[src/rtl/alu_core.sv]
// Registered add/sub/AND/OR unit with carry, zero, negative and overflow flags.
// One operation per clock, result visible one cycle after the sampling edge.
module alu_core #(
    parameter int unsigned WIDTH = 8
) (
    input  logic             clk,
    input  logic             reset,
    input  logic [WIDTH-1:0] a,
    input  logic [WIDTH-1:0] b,
    input  logic [1:0]       alu_ctrl,
    input  logic             in_valid,
    output logic [WIDTH-1:0] result,
    output logic             carry_out,
    output logic             zero,
    output logic             negative,
    output logic             overflow,
    output logic             out_valid
);

    logic [WIDTH-1:0] bb;
    logic [WIDTH-1:0] sum;
    logic             cout;

    logic [WIDTH-1:0] result_d, result_q;
    logic             carry_d, carry_q;
    logic             zero_d, zero_q;
    logic             negative_d, negative_q;
    logic             overflow_d, overflow_q;
    logic             valid_q;

    // Shared adder; alu_ctrl[0] both inverts b and supplies the +1 for subtract.
    // The OR path deliberately uses the inverted operand, so ctrl 11 yields a | ~b.
    always_comb begin
        bb            = alu_ctrl[0] ? ~b : b;
        {cout, sum}   = {1'b0, a} + {1'b0, bb} + {{WIDTH{1'b0}}, alu_ctrl[0]};
        result_d      = sum;
        overflow_d    = 1'b0;
        unique case (alu_ctrl)
            2'b00, 2'b01: begin
                result_d   = sum;
                overflow_d = (a[WIDTH-1] == bb[WIDTH-1]) && (sum[WIDTH-1] != a[WIDTH-1]);
            end
            2'b10:   result_d = a & bb;
            2'b11:   result_d = a | bb;
            default: result_d = sum;
        endcase
        carry_d    = cout;
        zero_d     = (result_d == '0);
        negative_d = result_d[WIDTH-1];
    end

    // Output register: reset wins, idle cycles hold data and drop out_valid.
    always_ff @(posedge clk) begin
        if (reset) begin
            result_q   <= '0;
            carry_q    <= 1'b0;
            zero_q     <= 1'b1;
            negative_q <= 1'b0;
            overflow_q <= 1'b0;
            valid_q    <= 1'b0;
        end else begin
            valid_q <= in_valid;
            if (in_valid) begin
                result_q   <= result_d;
                carry_q    <= carry_d;
                zero_q     <= zero_d;
                negative_q <= negative_d;
                overflow_q <= overflow_d;
            end
        end
    end

    assign result    = result_q;
    assign carry_out = carry_q;
    assign zero      = zero_q;
    assign negative  = negative_q;
    assign overflow  = overflow_q;
    assign out_valid = valid_q;

endmodule

[config.mk]
export PLATFORM = ihp-sg13g2
export DESIGN_NAME = alu_core
export DESIGN_NICKNAME = d
export VERILOG_FILES = /design/src/rtl/alu_core.sv
export SDC_FILE = /design/constraint.sdc
export NUM_CORES = 1
export LEC_CHECK = 0
export BUFFER_PORTS_ARGS = -buffer_cell sg13g2_buf_2
export CORE_MARGIN = 22
export CORE_UTILIZATION = 50
export CTS_BUF_LIST = sg13g2_buf_4 sg13g2_buf_8
export DETAILED_ROUTE_END_ITERATION = 8
export GPL_ROUTABILITY_DRIVEN = 0
export GPL_TIMING_DRIVEN = 0
export PLACE_DENSITY = 0.8
export SETUP_SLACK_MARGIN = 0.02
export SLEW_MARGIN = 25
export SYNTH_ARGS = -nofsm -noshare
export SYNTH_HDL_FRONTEND = slang
export SYNTH_SLANG_ARGS = --single-unit
[constraint.sdc]
create_clock -name clk -period 5 [get_ports clk]
set_input_delay 1.25 -clock clk [delete_from_list [all_inputs] [get_ports clk]]
set_output_delay 1.25 -clock clk [all_outputs]
set_load 0.005 [all_outputs]
### After elaboration in Yosys (flattened, before gate mapping)

Cells that the tools add are included.

| operators by class | value |
|---|---|
| add/subtract/negate cells | 2 |
| equality and inequality tests | 5 |
| multiplexer cells | 3 |
| bitwise operators | 3 |
| reductions and logical operators | 4 |

Operators by type and width:

| cell | number |
|---|---|
| 8-bit one-hot mux with 3 select lines | 1 |
| 8-bit by 8-bit adder with 9-bit output | 1 |
| 9-bit by 1-bit adder with 9-bit output | 1 |
| 8-bit bitwise AND | 1 |
| 8-bit logical NOT | 1 |
| 8-bit 2-to-1 mux | 1 |
| 8-bit NOT | 1 |
| 8-bit bitwise OR | 1 |
| 2-bit equality test, second input constant | 2 |
| 2-bit by 1-bit equality test with 1-bit output, second input constant | 1 |
| 2-bit logical NOT | 1 |
| 2-bit OR reduction | 1 |
| 1-bit equality test | 1 |
| 1-bit logical AND | 1 |
| 1-bit 2-to-1 mux | 1 |
| 1-bit != test | 1 |

| word-level totals | value |
|---|---|
| flip-flop bits (word level) | 13 |
| word-level logic and storage cells | 23 |

### Depth between registers and ports, before layout

Gate-level depths: netlist of run 1.

| depth | value |
|---|---|
| depth in word-level cells | 7 |
| mapped depth | 12 |
| depth with buffers taken out | 10 |

### Worst setup path before layout of run 1

No wires, ideal clock.

| path | value |
|---|---|
| path kind | input port to flip-flop |
| start point | in alu_ctrl[0] |
| end point | reg zero_q, in the netlist zero |
| library setup time | 127 ps |
| arrival time | 2479 ps |
| required time | 4873 ps |
| slack | 2394 ps |
| stages on the path | 11 |
| cells stage by stage | buf_8 nor2b_1 a22oi_1 nor4_1 or2_2 o21ai_1 and2_1 mux4_1 and4_1 nand4_1 a22oi_1 |

| on the way | value |
|---|---|
| word-level cells in the longest chain between the ends | 5 |
| elaborated cells between the ends (all ways) | 12 |

Ends and longest elaborated chain:

| element | line | source |
|---|---|---|
| start: declaration | 10 | `input logic [1:0] alu_ctrl,` |
| 8-bit 2-to-1 mux | 34 | `bb = alu_ctrl[0] ? ~b : b;` |
| 8-bit by 8-bit adder with 9-bit output | 35 | `{cout, sum} = {1'b0, a} + {1'b0, bb} + {{WIDTH{1'b0}}, alu_ctrl[0]};` |
| 9-bit by 1-bit adder with 9-bit output | 35 |  |
| 8-bit one-hot mux with 3 select lines (*) | 38 | `unique case (alu_ctrl)` |
| 8-bit logical NOT (*) | 48 | `zero_d = (result_d == '0);` |
| end signal: assignment | 66 | `zero_q <= zero_d;` |
| end: declaration | 26 | `logic zero_d, zero_q;` |

Every way passes the cells marked *; elsewhere a longest branch is shown, timed or not.
A chain may end at the register's enable or synchronous reset.

### Worst setup path in the final report of run 1

Same ends and word-level chain as after synthesis.

==> reports/metrics.cfg, run 1 <==
[run_status]
status=finished, final reports clean

[clock_tree]
cts_root_buffer=buf_4
cts_buffer_depth=2
cts_tree=built
cts.sinks=12
clock_latency_ns=0.17
clk_pin_slew_ns=0.04
htreeDepth=1
cts_hold_buf=0
cts_made_buffers=3
cts_resized=0
cts_setup_buffers=0

[route]
drtPass1Iterations=4
wl_metal3_mm=2.900
wl_per_cell_um=20.66
wl_mm=6.529
viasPerCell=6.066
route.metal4.wl_um=265
vias=1917
ant_nets=0
drc_errors=0
routedLengthmetal2_mm=3.364
drtIter0Drc=97

[power_and_ir_drop]
power.total_uw=287.2
worst_ir_drop_vdd_v=0.0006071
power_per_cell_area_nw_per_um2=81.54
p_leak_uw=0.1581

[die]
dieArea_sq_um=14880
ioPinCount=34
taps=0
die_y_um=122.0
initial_core_util=0.5173
rows=20
fp.dieW_um=122.0
core_sq_um=5879

[synthesis]
syn_avg_cell_area_sq_um=11.70
synth_cell_type_count=37
yosysSeqAreaShare=0.1933
synth_seq_cells=12
synth_area_sq_um=3041
yosys_warnings=1
syn-instance-count=260
yosys_most_used_dff=dfrbpq_1

[hold_path]
hp-class=register to register

[placed_design]
place_area_sq_um=3478
dp_hpwl_mm=5.522
pre_cts_ws_ns=1.893
port-buffer-count=29

[timing]
setup_viol=0
slew_headroom=0.9044
tightest_slew_ns=0.2397
hold_viol_final=0
min_period_ns=2.935
rsz0062_at_grt=false
fin_skew_ns=0
drv_fanout=0
finalCritPeriodShare=0.5870
fin_ws_ns=2.065
slew_viol_final=0
fmax_ghz=0.3407
setup_tns_ns=0

[worst_setup_path]
crit_chain=buf_2 > buf_8 > buf_1 > nor2b_1 > a22oi_1 > nor4_1 > or2_2 > o21ai_1 > and2_1 > mux4_1 > and4_1 > nand4_1 > a22oi_1
path_class=input port to register
critPathMostFrequentCell=a22oi_1
start_kind=input port
crit_arrival_ns=2.98
worst_setup_path_end_kind=register
cp_slowest_cell=o21ai_1
required_ns=5.04
path_max_fanout=8
cpPeakStageDelay_ns=0.23

[global_route]
antenna_found_initial=0
grt_pass1_vias=1924
grt_first_pass_wirelength_mm=10.83
overflow=0
grt_max_degree=9
track_usage=0.06281

[final_layout]
final_nets=339
design_area_sq_um=3522
syn_to_final_growth_pct=15.81
post-route-util=0.5991
layout_common_cells=nor2_1, nand2_1, buf_2, o21ai_1, buf_1
final_common_cell=nor2_1
fill_cells=365
layout-drive-gt1-share=0.1709
antenna_cells=0

[job]
max_cap_violations=0

==> state kept, by name (all words and copies together) (netlist names) <==
| signal | cells |
|---|---|
| carry_out | 1 |
| result | 8 |
| out_valid | 1 |
| overflow | 1 |
| zero | 1 |
==> per-layer routing <==
metal   up-vias  part of all wire  global-route usage
Metal5        -                 0                   0
Metal4        0             0.041           0.0009924
Metal3       49              0.44             0.09451
Metal2      839              0.52              0.1651
Metal1     1029                 -                   -
==> per-stage QoR <==
| stage | std cells | hold WS, ns |
|---|---|---|
| CTS | 316 | 0.3196 |
| global placement | 300 | 0.2881 |
| detailed placement | 313 | 0.3063 |
| finish | 316 | 0.3174 |
| global route | 316 | 0.3358 |
| floorplan | 271 | 0.2816 |
==> cell usage after synthesis (8+ instances only) <==
| library cell | instances | area (sq um) |
|---|---|---|
| a21oi_1 | 15 | 136.1 |
| a22oi_1 | 11 | 119.3 |
| buf_1 | 8 | 58.06 |
| dfrbpq_1 | 12 | 587.9 |
| inv_1 | 12 | 65.32 |
| nand2_1 | 30 | 217.7 |
| nand3_1 | 12 | 108.9 |
| nor2_1 | 33 | 239.5 |
| o21ai_1 | 27 | 244.9 |
| or2_1 | 10 | 90.72 |
==> critical path, delay by kind of cell <==
kind	cells	cell delay, ns
compound gates	3	0.48
buf+inv	3	0.29
mux	1	0.18
simple gates	6	0.78
==> cell families after synthesis <==
family,share of synthesized area
mux,0.06206
compound gates,0.2242
xor+xnor,0.01910
buf+inv,0.07519
flops,0.1933
other cells,0.002387
simple gates,0.4237
==> report_power, final <==
part	switching, uW	internal, uW
Combinational	57.7	47.0
Sequential	2.40	139
Clock	19.2	22.1
==> path summary, 6_finish.rpt <==
check / start / to / slack (ns) / cells after the start
worst max-delay path: alu_ctrl[0] / zero / 2.06 / 13
worst min-delay path: result[4] / result[4] / 0.32 / 2
worst max register to register: zero / zero / 4.43 / 3
worst min register to register: result[4] / result[4] / 0.32 / 2
==> area by class of cell <==
| cell class | instances | area [sq um] | area share |
|---|---|---|---|
| multi-input cells | 221 | 2217 | 0.6296 |
| inverters | 12 | 65.32 | 0.01855 |
| repair buffers | 42 | 357.4 | 0.1015 |
| clock buffers | 3 | 43.55 | 0.01236 |
| flip-flops and latches | 12 | 587.9 | 0.1669 |
| plain buffers | 14 | 163.3 | 0.04637 |
| tie cells | 12 | 87.09 | 0.02473 |
Note: power is estimated with default switching activity, not from simulation.
==> run 2, diff against run 1 <==
--- a/config.mk
+++ b/config.mk
@@ -5,14 +5,15 @@
 export SDC_FILE = /design/constraint.sdc
 export NUM_CORES = 1
 export LEC_CHECK = 0
+export ABC_AREA = 1
 export BUFFER_PORTS_ARGS = -buffer_cell sg13g2_buf_2
-export CORE_MARGIN = 22
-export CORE_UTILIZATION = 50
+export CORE_AREA = 22 22 85 88
 export CTS_BUF_LIST = sg13g2_buf_4 sg13g2_buf_8
 export DETAILED_ROUTE_END_ITERATION = 8
+export DIE_AREA = 0 0 107 110
 export GPL_ROUTABILITY_DRIVEN = 0
 export GPL_TIMING_DRIVEN = 0
-export PLACE_DENSITY = 0.8
+export PLACE_DENSITY = 0.81
 export SETUP_SLACK_MARGIN = 0.02
 export SLEW_MARGIN = 25
 export SYNTH_ARGS = -nofsm -noshare
==> constraint.sdc (replaced) <==
create_clock -name clk -period 2.8 [get_ports clk]
set_input_delay 0.7 -clock clk [delete_from_list [all_inputs] [get_ports clk]]
set_output_delay 0.7 -clock clk [all_outputs]
set_load 0.005 [all_outputs]
==> run 2 against run 1 <==
Against the previous run:
- synthesized area is 40% lower
- die area is 21% lower
- critical path type unchanged
- non-clock buffer count is 17 lower
- largest cell class unchanged
- largest power group unchanged
- sequential cell count stayed put
- via count is 49% lower
==> reports/metrics.cfg, run 2 <==
[die]
taps=0  ; unchanged
dieArea_sq_um=11770  ; was 14880 sq um
initial_core_util=0.4508  ; was 0.5173
ioPinCount=34  ; unchanged
fp.dieW_um=107  ; was 122.0 um
core_sq_um=4041  ; was 5879 sq um
die_y_um=110  ; was 122.0 um
rows=17  ; was 20

[clock_tree]
cts_made_buffers=3  ; unchanged
clock_latency_ns=0.17  ; about the same
cts_tree=built  ; unchanged
cts_setup_buffers=0  ; unchanged
cts_buffer_depth=2  ; unchanged
cts.sinks=12  ; unchanged
cts_root_buffer=buf_4  ; unchanged
htreeDepth=1  ; unchanged
cts_resized=0  ; unchanged
cts_hold_buf=0  ; unchanged
clk_pin_slew_ns=0.04  ; about the same

[timing]
tightest_slew_ns=0.2354  ; was 0.2397 ns
rsz0062_at_grt=false  ; unchanged
finalCritPeriodShare=0.7551
slew_headroom=0.9061  ; was 0.9044
min_period_ns=2.114
fin_skew_ns=0  ; unchanged
setup_tns_ns=0  ; unchanged
fmax_ghz=0.4729
slew_viol_final=0  ; unchanged
setup_viol=0  ; unchanged
fin_ws_ns=0.6856  ; was 2.065 ns
drv_fanout=0  ; unchanged
hold_viol_final=0  ; unchanged

[placed_design]
port-buffer-count=31  ; was 29
dp_hpwl_mm=3.128  ; was 5.522 mm
pre_cts_ws_ns=0.4975  ; was 1.893 ns

[power_and_ir_drop]
power_per_cell_area_nw_per_um2=196.4  ; was 81.54 nW/um^2
worst_ir_drop_vdd_v=0.001329  ; was 0.0006071 V
p_leak_uw=0.1251  ; was 0.1581 uW
power.total_uw=441.6  ; was 287.2 uW

[final_layout]
post-route-util=0.5564  ; was 0.5991
layout-drive-gt1-share=0.2834  ; was 0.1709
largest_register_ffs=8  ; unchanged
seq_area_sq_um=587.9  ; unchanged
final_common_cell=buf_2  ; was nor2_1
final_nets=210  ; was 339
layout_common_cells=buf_2, nand2_1, o21ai_1, a21oi_1, xnor2_1  ; was nor2_1, nand2_1, buf_2, o21ai_1, buf_1
multiInputGateArea_sq_um=1072  ; was 2217 sq um
fill_cells=233  ; was 365
antenna_cells=0  ; unchanged
syn_to_final_growth_pct=23.41  ; was 15.81%

[worst_setup_path]
reg2reg_slack_ns=2.33  ; was 4.43 ns
start_kind=input port  ; unchanged
path_max_fanout=8  ; unchanged
path_class=input port to register  ; unchanged
crit_arrival_ns=2.16  ; was 2.98 ns
required_ns=2.84  ; was 5.04 ns
worst_setup_path_end_kind=register  ; unchanged

[hold_path]
hp-class=register to register  ; unchanged

[synthesis]
synth_cell_type_count=25  ; was 37
synth_area_sq_um=1822  ; was 3041 sq um
syn-instance-count=139  ; was 260
yosys.area.top_type=dfrbpq_1  ; unchanged
synth.top_cells.by_count=nand2_1, a21oi_1, o21ai_1  ; was nor2_1, nand2_1, o21ai_1
syn_avg_cell_area_sq_um=13.11  ; was 11.70 sq um
synth_top_area_frac=0.3227  ; was 0.1933
synth_seq_cells=12  ; unchanged
yosys_most_used_dff=dfrbpq_1  ; unchanged
yosys_warnings=1  ; unchanged
yosysSeqAreaShare=0.3227  ; was 0.1933
synth.area.top_cells=dfrbpq_1, xnor2_1, a21oi_1, o21ai_1, nand2_1  ; was dfrbpq_1, o21ai_1, nor2_1, nand2_1, a21oi_1
yosys.cell_count.top_type=nand2_1  ; was nor2_1

[job]
max_cap_violations=0  ; unchanged

[route]
drtPass1Iterations=4  ; unchanged
wl_mm=3.562  ; was 6.529 mm
ant_nets=0  ; unchanged
vias=976  ; was 1917
viasPerCell=5.219  ; was 6.066
drc_errors=0  ; unchanged
drtIter0Drc=39  ; was 97
wl_per_cell_um=19.05  ; was 20.66 um

[global_route]
grt_first_pass_wirelength_mm=5.745  ; was 10.83 mm
track_usage=0.04349  ; was 0.06281
grt_max_degree=9  ; unchanged
antenna_found_initial=0  ; unchanged
overflow=0  ; unchanged
grt_pass1_vias=998  ; was 1924

[run_status]
status=finished, final reports clean  ; unchanged

run 2: layout make-up:
class                      count  share of cell area
inverter                      13             0.03228
buffer                         5             0.03632
sequential                    12              0.2615
tie                           12             0.03874
clock buffer                   3             0.01937
timing repair buffer          34              0.1348
multi-input combinational    108              0.4770
run 2: worst paths after layout:
check,from,end,cells past startpoint
setup / recovery,alu_ctrl[0],result[7],18
hold / removal,overflow,overflow,2
setup reg to reg,result[7],result[7],2
hold reg to reg,overflow,overflow,2
run 2: critical path, cell delays in order:
cell	delay, ns
buf_16	0.05
buf_1	0.21
inv_2	0.14
a21oi_2	0.13
a21oi_2	0.10
o21ai_1	0.14
nand2_1	0.09
nand2_2	0.05
nand2_2	0.05
nand2_2	0.05
nand2_2	0.05
nand2_2	0.05
nand2_2	0.07
nand2_2	0.04
nand2_1	0.05
nand3_1	0.05
nand2_2	0.06
a21oi_1	0.07
run 2: cells by family after synthesis:
| group | after synthesis | synth area share |
|---|---|---|
| flip-flops | 12 | 0.3227 |
| buffers and inverters | 18 | 0.08466 |
| AO/OA/AOI/OAI | 40 | 0.2121 |
| other | 1 | 0.003984 |
| XOR/XNOR | 16 | 0.1275 |
| AND/OR/NAND/NOR | 52 | 0.2490 |
run 2: power breakdown:
| group | switching [uW] | internal [uW] | total, uW |
|---|---|---|---|
| Sequential | 4.09 | 246 | 250 |
| Clock | 33.1 | 39.4 | 72.6 |
| Combinational | 64.9 | 53.8 | 119 |
run 2: per-layer routing:
metal,track usage,vias to the layer above,wire length (um)
Metal5,0,-,0
Metal4,0,0,123
Metal3,0.06369,30,1426
Metal2,0.1160,401,2011
Metal1,-,545,-
run 2: stage by stage:
stage,instance area [sq um],std cells,hold slack (ns)
floorplan,1901,150,0.2846
global placement,2183,181,0.2916
detailed placement,2205,184,0.2939
CTS,2248,187,0.3077
global route,2248,187,0.3256
finish,2248,187,0.3060
==> run 3, diff against run 2 <==
--- a/config.mk
+++ b/config.mk
@@ -13,7 +13,7 @@
 export DIE_AREA = 0 0 107 110
 export GPL_ROUTABILITY_DRIVEN = 0
 export GPL_TIMING_DRIVEN = 0
-export PLACE_DENSITY = 0.81
+export PLACE_DENSITY = 0.83
 export SETUP_SLACK_MARGIN = 0.02
 export SLEW_MARGIN = 25
 export SYNTH_ARGS = -nofsm -noshare
==> constraint.sdc (replaced) <==
create_clock -name clk -period 1.8 [get_ports clk]
set_input_delay 0.45 -clock clk [delete_from_list [all_inputs] [get_ports clk]]
set_output_delay 0.45 -clock clk [all_outputs]
set_load 0.005 [all_outputs]
==> run 3 against run 2 <==
Against the previous run:
- combinational power is 72% higher
- sequential share of layout area is 1.3 points lower
- critical path depth stayed put
- wire length is 13% higher
- non-clock buffer count is 9 higher
- global-route usage is 0.22 points higher
- register-to-register slack worse by 1.0 ns
- power is 61% higher
- worst setup slack worse by 0.60 ns
- core utilization is 3.0 points higher
- critical endpoint is now overflow
- highest routed layer unchanged
==> reports/metrics.cfg, run 3 (same netlist as run 2, synthesis figures left out) <==
[run_status]
status=finished, final reports clean  ; unchanged

[worst_setup_path]
worstSetupStartpoint=alu_ctrl[0]  ; unchanged
crit_buf_inv=3  ; unchanged
cp_slowest_cell=xnor2_1  ; was buf_1
rr_startpoint=result[7]  ; unchanged
path_max_fanout=7  ; was 8
cpPeakStageDelay_ns=0.14  ; was 0.21 ns
worst_setup_path_end_kind=register  ; unchanged
required_ns=1.85  ; was 2.84 ns
critPathMostFrequentCell=nand2_2  ; unchanged
path_class=input port to register  ; unchanged
crit_chain=buf_16 > buf_16 > xnor2_1 > nand2_2 > a21oi_2 > o21ai_1 > nand2_1 > nand2_2 > nand2_2 > nand2_2 > nand2_2 > nand2_2 > nand2_2 > nand2_2 > buf_1 > a21oi_1 > nand2_2 > a21oi_1  ; was buf_16 > buf_1 > inv_2 > a21oi_2 > a21oi_2 > o21ai_1 > nand2_1 > nand2_2 > nand2_2 > nand2_2 > nand2_2 > nand2_2 > nand2_2 > nand2_2 > nand2_1 > nand3_1 > nand2_2 > a21oi_1
crit_arrival_ns=1.76  ; was 2.16 ns
crit_family=simple AND/OR/NAND/NOR gates  ; unchanged
start_kind=input port  ; unchanged

[die]
core_sq_um=4041  ; unchanged
ioPinCount=34  ; unchanged
die_y_um=110  ; unchanged
initial_core_util=0.4508  ; unchanged
taps=0  ; unchanged
fp.dieW_um=107  ; unchanged
rows=17  ; unchanged
dieArea_sq_um=11770  ; unchanged

[global_route]
grt_pass1_vias=988  ; was 998
use_metal3=0.06401  ; was 0.06369
overflow=0  ; unchanged
gr-max-usage-layer=Metal2  ; unchanged
grtUsagemetal2=0.1258  ; was 0.1160
grt_max_degree=9  ; unchanged
grt_first_pass_wirelength_mm=5.990  ; was 5.745 mm
antenna_found_initial=0  ; unchanged
use_metal4=0  ; unchanged
track_usage=0.04574  ; was 0.04349

[hold_path]
hp-class=register to register  ; unchanged
holdCritStartpoint=carry_out  ; was overflow

[timing]
slew_viol_final=0  ; unchanged
finalCritPeriodShare=0.9530
slew_headroom=0.9366  ; was 0.9061
drv_fanout=0  ; unchanged
fmax_ghz=0.5829
hold_viol_final=0  ; unchanged
tightest_slew_ns=0.1589  ; was 0.2354 ns
rsz0062_at_grt=true  ; was false
whs_ns=0.3043  ; was 0.3060 ns
fin_skew_ns=0  ; unchanged
setup_viol=0  ; unchanged
min_period_ns=1.715

[final_layout]
antenna_cells=0  ; unchanged
layout-drive-gt1-share=0.2908  ; was 0.2834
largest_register_ffs=8  ; unchanged
final_nets=219  ; was 210
syn_to_final_growth_pct=29.98  ; was 23.41%
final_common_cell=buf_2  ; unchanged
layout_common_cells=buf_2, o21ai_1, nand2_1, a21oi_1  ; was buf_2, nand2_1, o21ai_1, a21oi_1, xnor2_1
fill_cells=224  ; was 233

[route]
wl_per_cell_um=20.46  ; was 19.05 um
drtIter0Drc=65  ; was 39
ant_nets=0  ; unchanged
drc_errors=0  ; unchanged
vias=1034  ; was 976
viasPerCell=5.276  ; was 5.219
wl_mm=4.010  ; was 3.562 mm
drtPass1Iterations=4  ; unchanged

[placed_design]
port-buffer-count=31  ; unchanged
dp_hpwl_mm=3.263  ; was 3.128 mm

[clock_tree]
clock_latency_ns=0.17  ; about the same
htreeDepth=1  ; unchanged
clk_pin_slew_ns=0.04  ; about the same
cts.sinks=12  ; unchanged
cts_tree=built  ; unchanged
cts_buffer_depth=2  ; unchanged
cts_root_buffer=buf_4  ; unchanged
cts_made_buffers=3  ; unchanged

[power_and_ir_drop]
p_leak_uw=0.1199  ; was 0.1251 uW
worst_ir_drop_vdd_v=0.0007637  ; was 0.001329 V
power_per_cell_area_nw_per_um2=300.2  ; was 196.4 nW/um^2
power.total_uw=710.8  ; was 441.6 uW

[job]
max_cap_violations=0  ; unchanged

-- run 3: report_power, final --
part           switching [uW]  internal, uW
sequential               6.98           383
clock                    54.3          61.3
combinational             112          93.5
total                     173           538
-- run 3: worst paths after layout --
check,slack (ns),cells after the start,end
worst max-delay path,0.08,18,overflow
worst min-delay path,0.30,2,carry_out
worst max register to register,1.33,2,result[7]
worst min register to register,0.30,2,carry_out
-- run 3: layout make-up --
class | instances | area [sq um] | area share
plain buffers | 5 | 81.65 | 0.03448
repair buffers | 43 | 406.4 | 0.1716
clock buffers | 3 | 43.55 | 0.01839
inverters | 13 | 76.20 | 0.03218
tie cells | 12 | 87.09 | 0.03678
multi-input cells | 108 | 1085 | 0.4582
flip-flops and latches | 12 | 587.9 | 0.2483
-- run 3: metrics by stage --
stage	area (sq um)	utilization	setup TNS (ns)	cells	worst slack, ns
after floorplan	1901	-	0	150	0.1931
after global placement	2183	0.5402	0	181	0.03054
after global routing	2368	0.5860	-0.04487	196	-0.02248
after detailed placement	2205	0.5456	-1.529	184	-0.3008
final	2368	0.5860	0	196	0.08453
after CTS	2259	0.5590	0	187	0.06892
-- run 3: per-layer routing --
| layer | part of all wire | wire length [um] |
|---|---|---|
| Metal5 | 0 | 0 |
| Metal4 | 0.035 | 140 |
| Metal3 | 0.39 | 1551 |
| Metal2 | 0.58 | 2318 |
-- run 3: worst register-to-register path, stage by stage, from the launching register on --
cell,delay (ns)
dfrbpq_1,0.20
o21ai_1,0.09
a21oi_2,0.06
-- run 3: timing repair --
item                       4_1_cts  5_1_grt
setup endpoints to repair        6        4
pin swaps                        1        5
gates resized for setup          3        5
hold buffers                     0        0
setup buffers                    0        9
